===== src/rtl/icache_controller.sv =====
// icache_controller: sequencer for a direct-mapped instruction cache whose tag and data arrays
// live outside this block (combinational-read CacheMem arrays). Hits are resolved in the same
// cycle. A miss refills the whole line word-by-word from main memory, then writes the tag.
// Valid bits are held here so that reset and flush can invalidate every line at once.
//
// Ports:
//   i_clock, i_reset_n              clock (rising edge), asynchronous active-low reset
//   i_req, i_addr, i_flush          CPU fetch request, byte address, invalidate-all
//   o_hit, o_busy, o_data           hit this cycle, refill in progress, fetched word
//   o_mem_req, o_mem_addr           memory word request and word-aligned address
//   i_mem_ack, i_mem_data           memory word valid and its data
//   o_tag_wr/addr/wdata, i_tag_rdata  tag array write port and combinational read data
//   o_dat_wr/addr/wdata, i_dat_rdata  data array write port and combinational read data
module icache_controller #(
  parameter int unsigned ADDR_WIDTH  = 32,
  parameter int unsigned DATA_WIDTH  = 32,
  parameter int unsigned INDEX_WIDTH = 5,
  parameter int unsigned BLOCK_WIDTH = 2,
  localparam int unsigned TAG_WIDTH  = ADDR_WIDTH - INDEX_WIDTH - BLOCK_WIDTH - 2
) (
  input  logic                               i_clock,
  input  logic                               i_reset_n,
  input  logic                               i_req,
  input  logic [ADDR_WIDTH-1:0]              i_addr,
  input  logic                               i_flush,
  output logic                               o_hit,
  output logic                               o_busy,
  output logic [DATA_WIDTH-1:0]              o_data,
  output logic                               o_mem_req,
  output logic [ADDR_WIDTH-1:0]              o_mem_addr,
  input  logic                               i_mem_ack,
  input  logic [DATA_WIDTH-1:0]              i_mem_data,
  output logic                               o_tag_wr,
  output logic [INDEX_WIDTH-1:0]             o_tag_addr,
  output logic [TAG_WIDTH-1:0]               o_tag_wdata,
  input  logic [TAG_WIDTH-1:0]               i_tag_rdata,
  output logic                               o_dat_wr,
  output logic [INDEX_WIDTH+BLOCK_WIDTH-1:0] o_dat_addr,
  output logic [DATA_WIDTH-1:0]              o_dat_wdata,
  input  logic [DATA_WIDTH-1:0]              i_dat_rdata
);

  localparam int unsigned NumLines = 2 ** INDEX_WIDTH;
  localparam logic [BLOCK_WIDTH-1:0] LastWord = {BLOCK_WIDTH{1'b1}};

  typedef enum logic [1:0] {StIdle, StFill, StUpdate} state_e;

  state_e                 state_q;
  logic [NumLines-1:0]    valid_q;
  logic [TAG_WIDTH-1:0]   line_tag_q;
  logic [INDEX_WIDTH-1:0] line_index_q;
  logic [BLOCK_WIDTH-1:0] count_q;
  logic                   flush_pend_q;
  logic                   mem_req_q;

  logic [TAG_WIDTH-1:0]   req_tag;
  logic [INDEX_WIDTH-1:0] req_index;
  logic [BLOCK_WIDTH-1:0] req_word;
  logic                   line_match;
  logic                   miss_start;
  logic                   ack_ok;
  logic                   unused_addr;

  assign req_tag     = i_addr[ADDR_WIDTH-1 -: TAG_WIDTH];
  assign req_index   = i_addr[BLOCK_WIDTH+2 +: INDEX_WIDTH];
  assign req_word    = i_addr[2 +: BLOCK_WIDTH];
  // Byte offset within the word is irrelevant for instruction fetch.
  assign unused_addr = ^i_addr[1:0];

  assign line_match = valid_q[req_index] & (i_tag_rdata == req_tag);
  // Flush wins over a same-cycle lookup: no hit and no refill is started.
  assign miss_start = (state_q == StIdle) & i_req & ~line_match & ~i_flush;
  // An ack only counts while a request is outstanding.
  assign ack_ok     = (state_q == StFill) & mem_req_q & i_mem_ack;

  always_comb begin
    o_hit       = (state_q == StIdle) & i_req & line_match & ~i_flush;
    o_busy      = (state_q != StIdle);
    o_data      = i_dat_rdata;
    o_mem_req   = mem_req_q;
    o_mem_addr  = {line_tag_q, line_index_q, count_q, 2'b00};
    o_tag_wr    = (state_q == StUpdate);
    o_tag_addr  = (state_q == StUpdate) ? line_index_q : req_index;
    o_tag_wdata = line_tag_q;
    o_dat_wr    = ack_ok;
    o_dat_addr  = (state_q == StFill) ? {line_index_q, count_q} : {req_index, req_word};
    o_dat_wdata = i_mem_data;
  end

  always_ff @(posedge i_clock or negedge i_reset_n) begin
    if (!i_reset_n) begin
      state_q      <= StIdle;
      valid_q      <= '0;
      line_tag_q   <= '0;
      line_index_q <= '0;
      count_q      <= '0;
      flush_pend_q <= 1'b0;
      mem_req_q    <= 1'b0;
    end else begin
      unique case (state_q)
        StIdle: begin
          if (i_flush) begin
            valid_q <= '0;
          end else if (miss_start) begin
            line_tag_q   <= req_tag;
            line_index_q <= req_index;
            count_q      <= '0;
            mem_req_q    <= 1'b1;
            state_q      <= StFill;
          end
        end
        StFill: begin
          if (i_flush) flush_pend_q <= 1'b1;
          if (ack_ok) begin
            // Drop the request for one cycle after every accepted word.
            mem_req_q <= 1'b0;
            count_q   <= count_q + 1'b1;
            if (count_q == LastWord) state_q <= StUpdate;
          end else begin
            mem_req_q <= 1'b1;
          end
        end
        StUpdate: begin
          // A flush seen during the refill discards the new line along with everything else.
          if (flush_pend_q || i_flush) valid_q <= '0;
          else                          valid_q[line_index_q] <= 1'b1;
          flush_pend_q <= 1'b0;
          state_q      <= StIdle;
        end
        default: state_q <= StIdle;
      endcase
    end
  end

endmodule


===== config.mk =====
export PLATFORM = asap7
export DESIGN_NAME = icache_controller
export DESIGN_NICKNAME = d
export VERILOG_FILES = /design/src/rtl/icache_controller.sv
export SDC_FILE = /design/constraint.sdc
export NUM_CORES = 1
export LEC_CHECK = 0
export BUFFER_PORTS_ARGS = -buffer_cell BUFx2_ASAP7_75t_R
export CAP_MARGIN = 40
export CORE_MARGIN = 1.2
export CORE_UTILIZATION = 45
export CORNER = TC
export CTS_CLUSTER_SIZE = 10
export DETAILED_ROUTE_END_ITERATION = 8
export PLACE_DENSITY = 0.87
export SYNTH_ARGS = -nofsm -noshare
export SYNTH_HDL_FRONTEND = slang
export SYNTH_SLANG_ARGS = --single-unit
export TNS_END_PERCENT = 5

===== constraint.sdc =====
# times in ps, capacitances in fF
create_clock -name i_clock -period 580 [get_ports i_clock]
set_input_delay 58 -clock i_clock [delete_from_list [all_inputs] [get_ports i_clock]]
set_output_delay 58 -clock i_clock [all_outputs]
set_load 0.5 [all_outputs]

===== asap7_excerpts/config.mk =====
# Some lines of asap7/config.mk
# The design's config.mk overrides what is set with ?=.
export DONT_USE_CELLS          = *x1p*_ASAP7* *xp*_ASAP7*
export DONT_USE_CELLS          += SDF* ICG*
export IO_PLACER_H             ?= M4
export IO_PLACER_V             ?= M5
export MIN_ROUTING_LAYER       ?= M2
export MIN_CLK_ROUTING_LAYER   ?= M4
export MAX_ROUTING_LAYER       ?= M7

===== asap7_excerpts/tech.lef =====
# Some lines of asap7/lef/asap7_tech_1x_201209.lef
LAYER M2
  TYPE ROUTING ;
  DIRECTION HORIZONTAL ;
  WIDTH 0.018 ;
  PITCH 0.045 0.036 ;
END M2
LAYER M3
  TYPE ROUTING ;
  DIRECTION VERTICAL ;
  PITCH 0.036 ;
  WIDTH 0.018 ;
END M3
LAYER M4
  TYPE ROUTING ;
  DIRECTION HORIZONTAL ;
  PITCH 0.048 ;
  WIDTH 0.024 ;
END M4
LAYER M5
  TYPE ROUTING ;
  DIRECTION VERTICAL ;
  PITCH 0.048 ;
  WIDTH 0.024 ;
END M5
LAYER M6
  TYPE ROUTING ;
  DIRECTION HORIZONTAL ;
  PITCH 0.064 ;
  WIDTH 0.032 ;
END M6
LAYER M7
  TYPE ROUTING ;
  DIRECTION VERTICAL ;
  PITCH 0.064 ;
  WIDTH 0.032 ;
  TYPE ROUTING ;
  DIRECTION VERTICAL ;
END M7
# Some lines of asap7/lef/asap7sc7p5t_28_R_1x_220121a.lef
SITE asap7sc7p5t
  CLASS CORE ;
  SIZE 0.054 BY 0.270 ;
END asap7sc7p5t

===== asap7_excerpts/setRC.tcl =====
# Some lines of asap7/setRC.tcl
# Resistance in kohm and capacitance in fF, per um of wire. Final timing uses extracted values instead.
set_layer_rc -layer M2 -resistance 4.62311E-02 -capacitance 1.84542E-01
set_layer_rc -layer M3 -resistance 3.63251E-02 -capacitance 1.53955E-01
set_layer_rc -layer M4 -resistance 2.03083E-02 -capacitance 1.89434E-01
set_layer_rc -layer M5 -resistance 1.93005E-02 -capacitance 1.71593E-01
set_layer_rc -layer M6 -resistance 1.18619E-02 -capacitance 1.76146E-01
set_layer_rc -layer M7 -resistance 1.25311E-02 -capacitance 1.47030E-01
set_wire_rc -signal -resistance 3.23151E-02 -capacitance 1.73323E-01
set_wire_rc -clock -resistance 5.13971E-02 -capacitance 1.44549E-01

===== asap7_excerpts/cells.lib =====
/* An excerpt, not the whole library; the values are those that the flow read. Cells: for some kinds
   of gate, the type with the most total area after synthesis of run 1. It also covers part of the
   worst setup path after synthesis of run 1. Some of that path's arcs have their delay table, in
   full. Of an arc's conditions, only those that set its delay on the path are kept. All files have
   the units and conditions of the first. Everything else is left out. */
/* asap7/lib/NLDM/asap7sc7p5t_AO_RVT_TT_nldm_211120.lib.gz */
library (asap7sc7p5t_AO_RVT_TT_nldm_211120) {
  delay_model : table_lookup;
  capacitive_load_unit (1,ff);
  leakage_power_unit : "1pW";
  time_unit : "1ps";
  voltage_unit : "1V";
  nom_temperature : 25;
  nom_voltage : 0.7;
  operating_conditions (PVT_0P7V_25C) {
    process : 1;
    temperature : 25;
    voltage : 0.7;
  }
  lu_table_template (delay_template_7x7_x1) {
    variable_1 : input_net_transition;
    variable_2 : total_output_net_capacitance;
  }
  cell (AO21x1_ASAP7_75t_R) {
    area : 0.08748;
    leakage_power () {
      value : 121.333;
    }
    pin (Y) {
      direction : output;
      function : "(A1 * A2) + (B)";
      max_capacitance : 46.08;
    }
    pin (A1) {
      direction : input;
      capacitance : 0.556025;
    }
    pin (A2) {
      direction : input;
      capacitance : 0.57002;
    }
    pin (B) {
      direction : input;
      capacitance : 0.570737;
    }
  }
  cell (AO222x2_ASAP7_75t_R) {
    area : 0.17496;
    pin (Y) {
      direction : output;
      function : "(A1 * A2) + (B1 * B2) + (C1 * C2)";
      max_capacitance : 92.16;
      timing () {
        related_pin : "A1";
        timing_sense : positive_unate;
        timing_type : combinational;
        when : "(A2 * B1 * !B2 * C1 * !C2)";
        cell_fall (delay_template_7x7_x1) {
          index_1 ("5, 10, 20, 40, 80, 160, 320");
          index_2 ("1.44, 2.88, 5.76, 11.52, 23.04, 46.08, 92.16");
          values ( \
            "42.4244, 46.8176, 53.7667, 65.1448, 85.1875, 123.202, 198.308", \
            "43.6523, 48.054, 54.9279, 66.3417, 86.3943, 124.418, 199.496", \
            "45.7045, 50.0894, 57.035, 68.4324, 88.4895, 126.519, 201.602", \
            "49.585, 53.9854, 60.936, 72.3307, 92.3952, 130.437, 205.486", \
            "56.4239, 60.9222, 67.9657, 79.4066, 99.4954, 137.492, 212.569", \
            "66.6388, 71.3913, 78.7384, 90.5575, 110.954, 149.182, 224.248", \
            "81.8836, 87.0428, 94.8682, 107.054, 128.035, 166.473, 241.754" \
          );
        }
      }
    }
    pin (A1) {
      direction : input;
      capacitance : 0.547959;
    }
    pin (A2) {
      direction : input;
      capacitance : 0.514666;
    }
    pin (B1) {
      direction : input;
      capacitance : 0.544398;
    }
    pin (B2) {
      direction : input;
      capacitance : 0.499046;
    }
    pin (C1) {
      direction : input;
      capacitance : 0.589144;
    }
    pin (C2) {
      direction : input;
      capacitance : 0.545787;
    }
  }
}
/* asap7/lib/NLDM/asap7sc7p5t_INVBUF_RVT_TT_nldm_220122.lib.gz */
library (asap7sc7p5t_INVBUF_RVT_TT_nldm_211120) {
  lu_table_template (delay_template_7x7_x1) {
    variable_1 : input_net_transition;
    variable_2 : total_output_net_capacitance;
  }
  cell (BUFx2_ASAP7_75t_R) {
    area : 0.0729;
    leakage_power () {
      value : 136.426;
    }
    pin (Y) {
      direction : output;
      function : "A";
      max_capacitance : 92.16;
    }
    pin (A) {
      direction : input;
      capacitance : 0.534279;
    }
  }
  cell (INVx1_ASAP7_75t_R) {
    area : 0.04374;
    pin (Y) {
      direction : output;
      function : "!A";
      max_capacitance : 46.08;
      timing () {
        related_pin : "A";
        timing_sense : negative_unate;
        timing_type : combinational;
        cell_fall (delay_template_7x7_x1) {
          index_1 ("5, 10, 20, 40, 80, 160, 320");
          index_2 ("0.72, 1.44, 2.88, 5.76, 11.52, 23.04, 46.08");
          values ( \
            "6.00518, 8.39622, 13.0781, 22.4237, 41.1426, 78.379, 153.031", \
            "7.71302, 10.1596, 14.8368, 24.1492, 42.761, 80.0613, 154.617", \
            "10.1061, 13.3743, 18.4017, 27.697, 46.399, 83.5346, 158.105", \
            "13.269, 17.8226, 24.5832, 35.049, 53.655, 90.7296, 165.181", \
            "17.3575, 23.7179, 33.1966, 47.1425, 68.0362, 105.158, 179.514", \
            "22.5185, 31.2389, 44.3655, 63.7283, 92.1292, 134.491, 208.906", \
            "28.6074, 40.4989, 58.5851, 85.3283, 124.678, 182.428, 267.697" \
          );
        }
      }
    }
    pin (A) {
      direction : input;
      capacitance : 0.619928;
    }
  }
}
/* asap7/lib/NLDM/asap7sc7p5t_SEQ_RVT_TT_nldm_220123.lib */
library (asap7sc7p5t_SEQ_RVT_TT_nldm_220123) {
  cell (DFFASRHQNx1_ASAP7_75t_R) {
    area : 0.37908;
    leakage_power () {
      value : 288.555;
    }
    pin (QN) {
      direction : output;
      function : "IQN";
      max_capacitance : 46.08;
    }
    pin (CLK) {
      direction : input;
      capacitance : 0.462899;
    }
    pin (D) {
      direction : input;
      capacitance : 0.561679;
    }
    pin (RESETN) {
      direction : input;
      capacitance : 0.73979;
    }
    pin (SETN) {
      direction : input;
      capacitance : 1.07945;
    }
    ff (IQN,IQNN) {
      clear : "!SETN";
      clocked_on : "CLK";
      next_state : "!D";
      preset : "!RESETN";
    }
  }
}
/* asap7/lib/NLDM/asap7sc7p5t_SIMPLE_RVT_TT_nldm_211120.lib.gz */
library (asap7sc7p5t_SIMPLE_RVT_TT_nldm_211120) {
  lu_table_template (delay_template_7x7_x1) {
    variable_1 : input_net_transition;
    variable_2 : total_output_net_capacitance;
  }
  cell (AND2x2_ASAP7_75t_R) {
    area : 0.08748;
    pin (Y) {
      direction : output;
      function : "(A * B)";
      max_capacitance : 92.16;
      timing () {
        related_pin : "A";
        timing_sense : positive_unate;
        timing_type : combinational;
        cell_fall (delay_template_7x7_x1) {
          index_1 ("5, 10, 20, 40, 80, 160, 320");
          index_2 ("1.44, 2.88, 5.76, 11.52, 23.04, 46.08, 92.16");
          values ( \
            "19.9919, 23.1239, 28.4419, 38.1415, 57.0317, 94.551, 169.473", \
            "21.725, 24.9537, 30.1952, 40.002, 58.8645, 96.4032, 171.287", \
            "25.4196, 28.5315, 33.8085, 43.554, 62.4467, 99.9708, 174.893", \
            "32.0602, 35.2617, 40.5906, 50.3558, 69.2527, 106.786, 181.715", \
            "42.0096, 45.4473, 51.0381, 60.9304, 79.8153, 117.313, 192.227", \
            "56.0245, 59.8294, 65.762, 75.786, 94.7709, 132.358, 207.182", \
            "75.3548, 79.7091, 86.2756, 96.7841, 115.751, 153.2, 228.1" \
          );
        }
      }
    }
    pin (A) {
      direction : input;
      capacitance : 0.483326;
    }
    pin (B) {
      direction : input;
      capacitance : 0.526322;
    }
  }
  cell (AND3x1_ASAP7_75t_R) {
    area : 0.08748;
    leakage_power () {
      value : 100.76;
    }
    pin (Y) {
      direction : output;
      function : "(A * B * C)";
      max_capacitance : 46.08;
    }
    pin (A) {
      direction : input;
      capacitance : 0.589755;
    }
    pin (B) {
      direction : input;
      capacitance : 0.553015;
    }
    pin (C) {
      direction : input;
      capacitance : 0.55229;
    }
  }
  cell (XNOR2x2_ASAP7_75t_R) {
    area : 0.16038;
    leakage_power () {
      value : 236.537;
    }
    pin (Y) {
      direction : output;
      function : "(A * B) + (!A * !B)";
      max_capacitance : 92.16;
    }
    pin (A) {
      direction : input;
      capacitance : 0.972655;
    }
    pin (B) {
      direction : input;
      capacitance : 0.940348;
    }
  }
}

## Cells and area after synthesis of run 1, for the excerpt's cell types

Instances and area:

| library cell | number | area (µm²) |
|---|---|---|
| DFFASRHQNx1 | 66 | 25.019 |
| BUFx2 | 106 | 7.727 |
| AND3x1 | 53 | 4.636 |
| AO21x1 | 46 | 4.024 |
| XNOR2x2 | 23 | 3.689 |
| INVx1 | 61 | 2.668 |
| AND2x2 | 15 | 1.312 |
| AO222x2 | 1 | 0.175 |
| types not in the excerpt (22) | 137 | 14.143 |
| all cells | 508 | 63.394 |

## Worst setup path after synthesis of run 1, arc by arc

OpenSTA, ideal clock, no wires.

- Kind: input-to-reg
- Arrival at the input port: 58.0 ps

Arc by arc:

| library cell | arc | edge in and out | input slew (ps) | fanout | load (fF) | arc delay (ps) |
|---|---|---|---|---|---|---|
| BUFx2 | A to Y | rise to rise | 0.0 | 9 | 5.40 | 24.0 |
| INVx1 | A to Y | rise to fall | 27.4 | 4 | 2.24 | 18.2 |
| AND2x2 | A to Y | fall to fall | 21.0 | 2 | 1.67 | 26.2 |
| AO222x2 | A1 to Y | fall to fall | 10.8 | 1 | 0.95 | 42.3 |
| OAI21x1 | A2 to Y | fall to rise | 14.0 | 2 | 1.06 | 14.1 |
| OR3x2 | B to Y | rise to rise | 17.8 | 3 | 2.72 | 23.1 |
| BUFx6f | A to Y | rise to rise | 15.6 | 10 | 7.33 | 21.9 |
| BUFx12f | A to Y | rise to rise | 15.1 | 10 | 5.52 | 18.5 |
| AND3x1 | C to Y | rise to rise | 9.3 | 1 | 0.57 | 23.3 |
| AO21x2 | B to Y | rise to rise | 12.3 | 1 | 0.56 | 16.2 |

- Arrival: 285.8 ps
- Data required time: 561.2 ps
- Setup slack: 275.5 ps

==> flow_summary.yaml, run 1 <==
run_status:
  outcome: "complete, no violations"
logic_synthesis:
  async_flop_share_pct: 100.0
  synth.distinct_cells: 30
  yosysMostFrequentCell: "BUFx2"
  synth_top_area_share_pct: 39.47
  yosysTopAreaCell: "DFFASRHQNx1"
  netlist_top_cells_area: "DFFASRHQNx1, BUFx2, AND3x1"
  yosysSeqAreaShare_pct: 39.47
  ys_seq_elements: 66
  synthFlopType: "DFFASRHQNx1"
  avgSynthCellArea_sq_um: 0.1248
  ys_warn_count: 1
  synthTopCellsByCount: "BUFx2, DFFASRHQNx1, INVx1, AND3x1, AO21x1"
  synthCells: 508
  syn-cell-area_sq_um: 63.39
pwr:
  ir_drop_mv: 3.005
  seqPwrFrac_pct: 34.9
  powerDensity_nw_per_um2: 8228
  total_leakage_power_uw: 0.04929
  p_switching_uw: 218.7
  p_sw_share_pct: 37.22
  power_uw: 587.6
  p_int_uw: 368.9
  pwr-share-clk_pct: 16.3
  combinationalPowerShare_pct: 48.8
cts:
  numCtsBuffers: 9
  cts_max_path_buffers: 2
  root_buffer: "BUFx4"
  cts_resized: 0
  htreeDepth: 3
  cts.sinks: 66
  clk_latency_ps: 63
  post-cts-setup-buffers: 0
  clkSlewWorstSetupHoldPaths_ps: 23
  hold_buffers: 0
  cts_tree: "built"
sta:
  hold_viol_final: 0
  rsz0062_at_grt: "false"
  slew_violations: 0
  tightest_slew_ps: 141.5
  finalSetupTns_ps: 0
  relSlewSlack_pct: 55.78
  fin_crit_ps: 431.1
  fmax_mhz: 2320
  finalSetupViolations: 0
  skew_ps: 4.144
  final.period_utilization_pct: 74.33
setup_path:
  cp-start-kind: "flip-flop"
  critPathCaptureType: "flip-flop"
  required_ps: 628
  slowest_delay_ps: 104
  crit_slowest_cell: "DFFASRHQNx1"
  rr_startpoint: "state_q[0]"
  rr_endpoint: "o_mem_req"
  crit_path_frequent_cell: "NAND2x1"
  path_class: "reg -> reg"
  cp.arrival_ps: 479
  crit_fanout: 30
  reg2reg_slack_ps: 149
  worstRegToRegCells: 6
  crit_path_cell_trace: "NAND2x1 -> OR3x1 -> OR3x2 -> NAND2x1 -> BUFx3 -> OA222x2"
route:
  wl_um: 1445
  ant_nets: 0
  avgRoutedWirePerCell_um: 2.091
  drtIter0Drc: 134
  drc: 0
  dr.pass1.iters: 4
  vias: 4759
  vias_per_cell: 6.887
global_routing:
  grt_pass1_vias: 4551
  grt_max_degree: 43
  grt_pass1_wl_um: 2248
  grtUsageTotal_pct: 8.460
  grt-ovfl-total: 0
finish:
  drive_gt1_share_pct: 37.36
  fin_nets: 724
  n_fill_cell: 648
  syn2layout_area_growth_pct: 12.65
  diodes: 0
floorplan:
  rows: 43
  core-area_sq_um: 137.3
  dieHeight_um: 14.27
  die_w_um: 14.27
  initial_core_util_pct: 46.17
  ioPinCount: 260
  die-area_sq_um: 203.6
placement:
  gp_congestion: 0.5648
  port-buffer-count: 127
  dp_hpwl_um: 1131
job:
  max_cap_viol_count: 0
min_path:
  hold_path.class: "in -> async"
kinds of logic after synthesis:
family                 Yosys count  share of synthesized area, %
AO/OA/AOI/OAI                  103                         16.79
flip-flops                      66                         39.47
buffers and inverters          176                         18.38
XOR/XNOR                        23                         5.819
other                            2                        0.1380
AND/OR/NAND/NOR                138                         19.41
through the flow:
| step | hold slack [ps] | util, % | setup slack [ps] | instances | cell area [sq um] |
|---|---|---|---|---|---|
| 6_report | 13.20 | 52.01 | 148.9 | 691 | 71.41 |
| 5_1_grt | 12.17 | 52.01 | 139.2 | 691 | 71.41 |
| 4_1_cts | 14.59 | 52.01 | 153.1 | 691 | 71.41 |
| 3_5_place_dp | 58.60 | 50.75 | 108.4 | 675 | 69.68 |
| 3_3_place_gp | 57.90 | 50.43 | 114.8 | 674 | 69.24 |
| 2_1_floorplan | 36.84 | - | 275.5 | 574 | 66.28 |
state kept, by name, summed over array words and instances (netlist names):
register,count
count_q,2
flush_pend_q,1
line_index_q,5
o_mem_req,1
o_tag_wdata,23
state_q,2
valid_q,32
power groups by stage:
stage,clock (uW),sequential (uW),combinational (uW)
after floorplan,0,195,232
after global placement,0,206,282
after detailed placement,0,208,287
after CTS,96.9,205,288
after global routing,101,207,302
final,95.8,205,287
critical path, delay by kind of cell (launching register included):
family / cells / cell delay (ps)
and+or+nand+nor: 4 / 212
AOI/OAI and AO/OA: 1 / 42
buffers and inverters: 1 / 52
DFF: 1 / 104
cell type report:
| type | count | area, sq um | share of cell area (%) |
|---|---|---|---|
| repair buffers | 130 | 9.871 | 13.82 |
| tie cells | 68 | 2.974 | 4.165 |
| clock buffers | 11 | 1.298 | 1.817 |
| multi-input cells | 264 | 26.64 | 37.30 |
| flip-flops and latches | 66 | 25.02 | 35.03 |
| well taps | 86 | 2.508 | 3.512 |
| clock inverters | 5 | 0.4374 | 0.6125 |
| inverters | 61 | 2.668 | 3.736 |
how the worst max path moves through the flow:
stage                          start              end  slack (ps)  cells after the start
after floorplan            i_addr[6]  line_index_q[4]         275                     10
after global placement     i_addr[4]        o_mem_req         115                      9
after detailed placement   i_addr[4]        o_mem_req         108                      9
after CTS                 state_q[0]        o_mem_req         153                      6
after global routing      state_q[0]        o_mem_req         139                      6
final                     state_q[0]        o_mem_req         149                      6
routing by layer:
layer	vias up	routed length [um]	track usage, %
M5	16	86	3.695
M3	418	671	16.51
M1	1683	-	-
M4	175	244	4.835
M2	2467	440	16.49
M7	-	0	0
M6	0	1	0.2424
cells in the final DEF, fill, tap and decap left out, drive strengths merged:
cell / count
BUF: 141
DFFASRHQN: 66
TIEHI: 66
INV: 66
AO21: 56
AND3: 53
NAND2: 30
XNOR2: 23
AND2: 15
OA21: 14
AOI21: 14
OR3: 14
AND4: 11
OA211: 10
NOR2: 10
OR2: 3
OAI21: 3
AND5: 2
TIELO: 2
AO222: 1
AOI22: 1
AO31: 1
OA22: 1
OAI22: 1
OA222: 1
Power figures use the tool's default switching activity.
==> run 2, diff against run 1 <==
- ABC_AREA: not set -> 1
- PLACE_DENSITY: 0.87 -> 0.86
- clock period: 580 -> 402 ps (I/O delays scaled with it)
==> run 2 against run 1 <==
  * Largest power group unchanged
  * Critical path depth is the same
  * Via count grew 3.5%
  * Synthesized cell count grew 9.6%
  * Global-route usage is essentially flat
  * Power grew 65%
  * Clock-buffer cell count grew 2
  * Area after synthesis grew 7.3%
  * Setup slack lost 100 ps
  * Final cell count grew 13%
  * Critical path type is now reg -> out
==> flow_summary.yaml, run 2 <==
logic_synthesis:
  yosysMostFrequentCell: "BUFx2"
  synthTopCellsByCount: "BUFx2, NOR2x1, INVx1, DFFASRHQNx1, AO21x1"
  synth_top_area_share_pct: 36.78
  synthCells: 557
  syn-cell-area_sq_um: 68.03
  synth.distinct_cells: 26
  ys_warn_count: 1
  netlist_top_cells_area: "DFFASRHQNx1, BUFx2, NOR2x1"
  yosysSeqAreaShare_pct: 36.78
  yosysTopAreaCell: "DFFASRHQNx1"
  ys_seq_elements: 66
  async_flop_share_pct: 100.0
  avgSynthCellArea_sq_um: 0.1221
  synthFlopType: "DFFASRHQNx1"
setup_path:
  crit_slowest_cell: "DFFASRHQNx1"
  critPathCaptureType: "output pin"
  cp.arrival_ps: 316
  crit_buf_inv: 3
  cp-start-kind: "flip-flop"
  required_ps: 362
  crit_fanout: 14
  crit_path_frequent_cell: "NOR2x1"
  crit_path_cell_trace: "INVx1 -> NOR2x1 -> BUFx3 -> NOR2x1 -> AO21x1 -> BUFx2"
  cp_top_family: "buffers and inverters"
  slowest_delay_ps: 93
  path_class: "reg -> out"
cts:
  clkSlewWorstSetupHoldPaths_ps: 22
  clk_latency_ps: 63
  cts_max_path_buffers: 2
  root_buffer: "BUFx4"
  post-cts-setup-buffers: 0
  cts_tree: "built"
  numCtsBuffers: 9
  cts.sinks: 66
  hold_buffers: 25
  cts_resized: 0
  htreeDepth: 3
placement:
  gp_congestion: 0.5349
  port-buffer-count: 127
  dp_hpwl_um: 1097
  placedCellCount: 738
  post_dp_cell_area_sq_um: 74.85
finish:
  fin_nets: 810
  regMostFlops: "valid_q"
  design_area_sq_um: 78.56
  final_cell_mix: "BUFx2, NOR2x1, INVx1"
  largest_reg_flops: 32
  drive_gt1_share_pct: 38.35
  diodes: 0
  syn2layout_area_growth_pct: 15.47
  final_common_cell: "BUFx2"
  finalNonFillerCells: 779
  finalCoreUtilization_pct: 54.18
pwr:
  powerDensity_nw_per_um2: 12370
  p_switching_uw: 390.6
  pwr-share-clk_pct: 15.4
  ir_drop_mv: 3.027
  p_sw_share_pct: 40.19
  total_leakage_power_uw: 0.05333
  p_int_uw: 581.2
  combinationalPowerShare_pct: 52.5
  seqPwrFrac_pct: 32.2
sta:
  rsz0062_at_grt: "false"
  fin_crit_ps: 355.9
  slew_violations: 0
  finalSetupViolations: 0
  holdWs_ps: 8.201
  finalSetupTns_ps: 0
  relSlewSlack_pct: 48.14
  final.period_utilization_pct: 88.54
  hold_viol_final: 0
  skew_ps: 3.716
  tightest_slew_ps: 166.0
  fmax_mhz: 2810
route:
  dr.pass1.iters: 4
  wl_um: 1447
  vias: 4924
  drtIter0Drc: 96
  ant_nets: 0
  vias_per_cell: 6.321
  avgRoutedWirePerCell_um: 1.858
  drc: 0
global_routing:
  grt_max_degree: 56
  grt_pass1_vias: 4746
  grtUsageTotal_pct: 8.448
  grt-ovfl-total: 0
  grt_pass1_wl_um: 2301
floorplan:
  die-area_sq_um: 215.9
  ioPinCount: 260
  rows: 44
  initial_core_util_pct: 46.92
  core-area_sq_um: 145.0
  die_w_um: 14.70
  dieHeight_um: 14.70
job:
  max_cap_viol_count: 0
run_status:
  outcome: "complete, no violations"
min_path:
  hold_path.class: "in -> async"
run 2: power groups by stage:
stage | clock, uW | combinational (uW) | sequential [uW]
2_1_floorplan | 0 | 401 | 304
3_3_place_gp | 0 | 500 | 316
3_5_place_dp | 0 | 507 | 316
4_1_cts | 151 | 512 | 312
5_1_grt | 158 | 541 | 317
6_report | 150 | 510 | 312
run 2: worst reg2reg max path, stage delays in order (launching register included):
cell and delay [ps]:
DFFASRHQNx1 84, INVx1 35, NOR2x1 19, INVx1 16, OA21x2 42, INVx1 44
BUFx6f 41, AOI21x1 22
run 2: final cells by class:
cell class	instances	area, sq um
inverters	77	3.528
well taps	88	2.566
clock inverters	3	0.2333
clock buffers	13	1.648
multi-input cells	303	30.60
tie cells	68	2.974
repair buffers	161	11.98
flip-flops and latches	66	25.02
fillers	721	66.43
run 2: cell families (layout without fill, tap and decap cells):
logic type,count (synthesis),in the layout,share of synthesized area (%)
compound gates,128,128,19.33
flops,66,66,36.78
other cells,2,68,0.1286
xor+xnor,23,23,5.422
simple gates,152,152,20.23
buf+inv,186,254,18.11
run 2: per-stage QoR:
stage          power [uW]  worst slack [ps]
4_1_cts             974.8             46.46
6_report            971.8             46.08
3_5_place_dp        822.2             36.58
2_1_floorplan       705.6             113.8
5_1_grt              1016             28.28
3_3_place_gp        815.5             41.36
run 2: routing by layer:
| metal | GRT usage (%) | routed length, um | vias up |
|---|---|---|---|
| M4 | 5.228 | 210 | 156 |
| M3 | 16.26 | 672 | 315 |
| M5 | 2.669 | 73 | 30 |
| M1 | - | - | 1833 |
| M2 | 17.11 | 487 | 2590 |
| M7 | 0 | 0 | - |
| M6 | 0.4753 | 3 | 0 |
run 2: path summary, 6_finish.rpt:
path / to / cells past startpoint / startpoint / slack, ps
setup / recovery: o_dat_addr[4] / 6 / state_q[1] / 46
hold / removal: o_tag_wdata[6] / 3 / i_reset_n / 8
max in group asynchronous: valid_q[3] / 3 / i_reset_n / 324
setup reg to reg: valid_q[17] / 7 / state_q[0] / 80
hold reg to reg: valid_q[5] / 1 / valid_q[5] / 58
min in group i_clock: o_tag_wdata[20] / 3 / i_addr[29] / 15
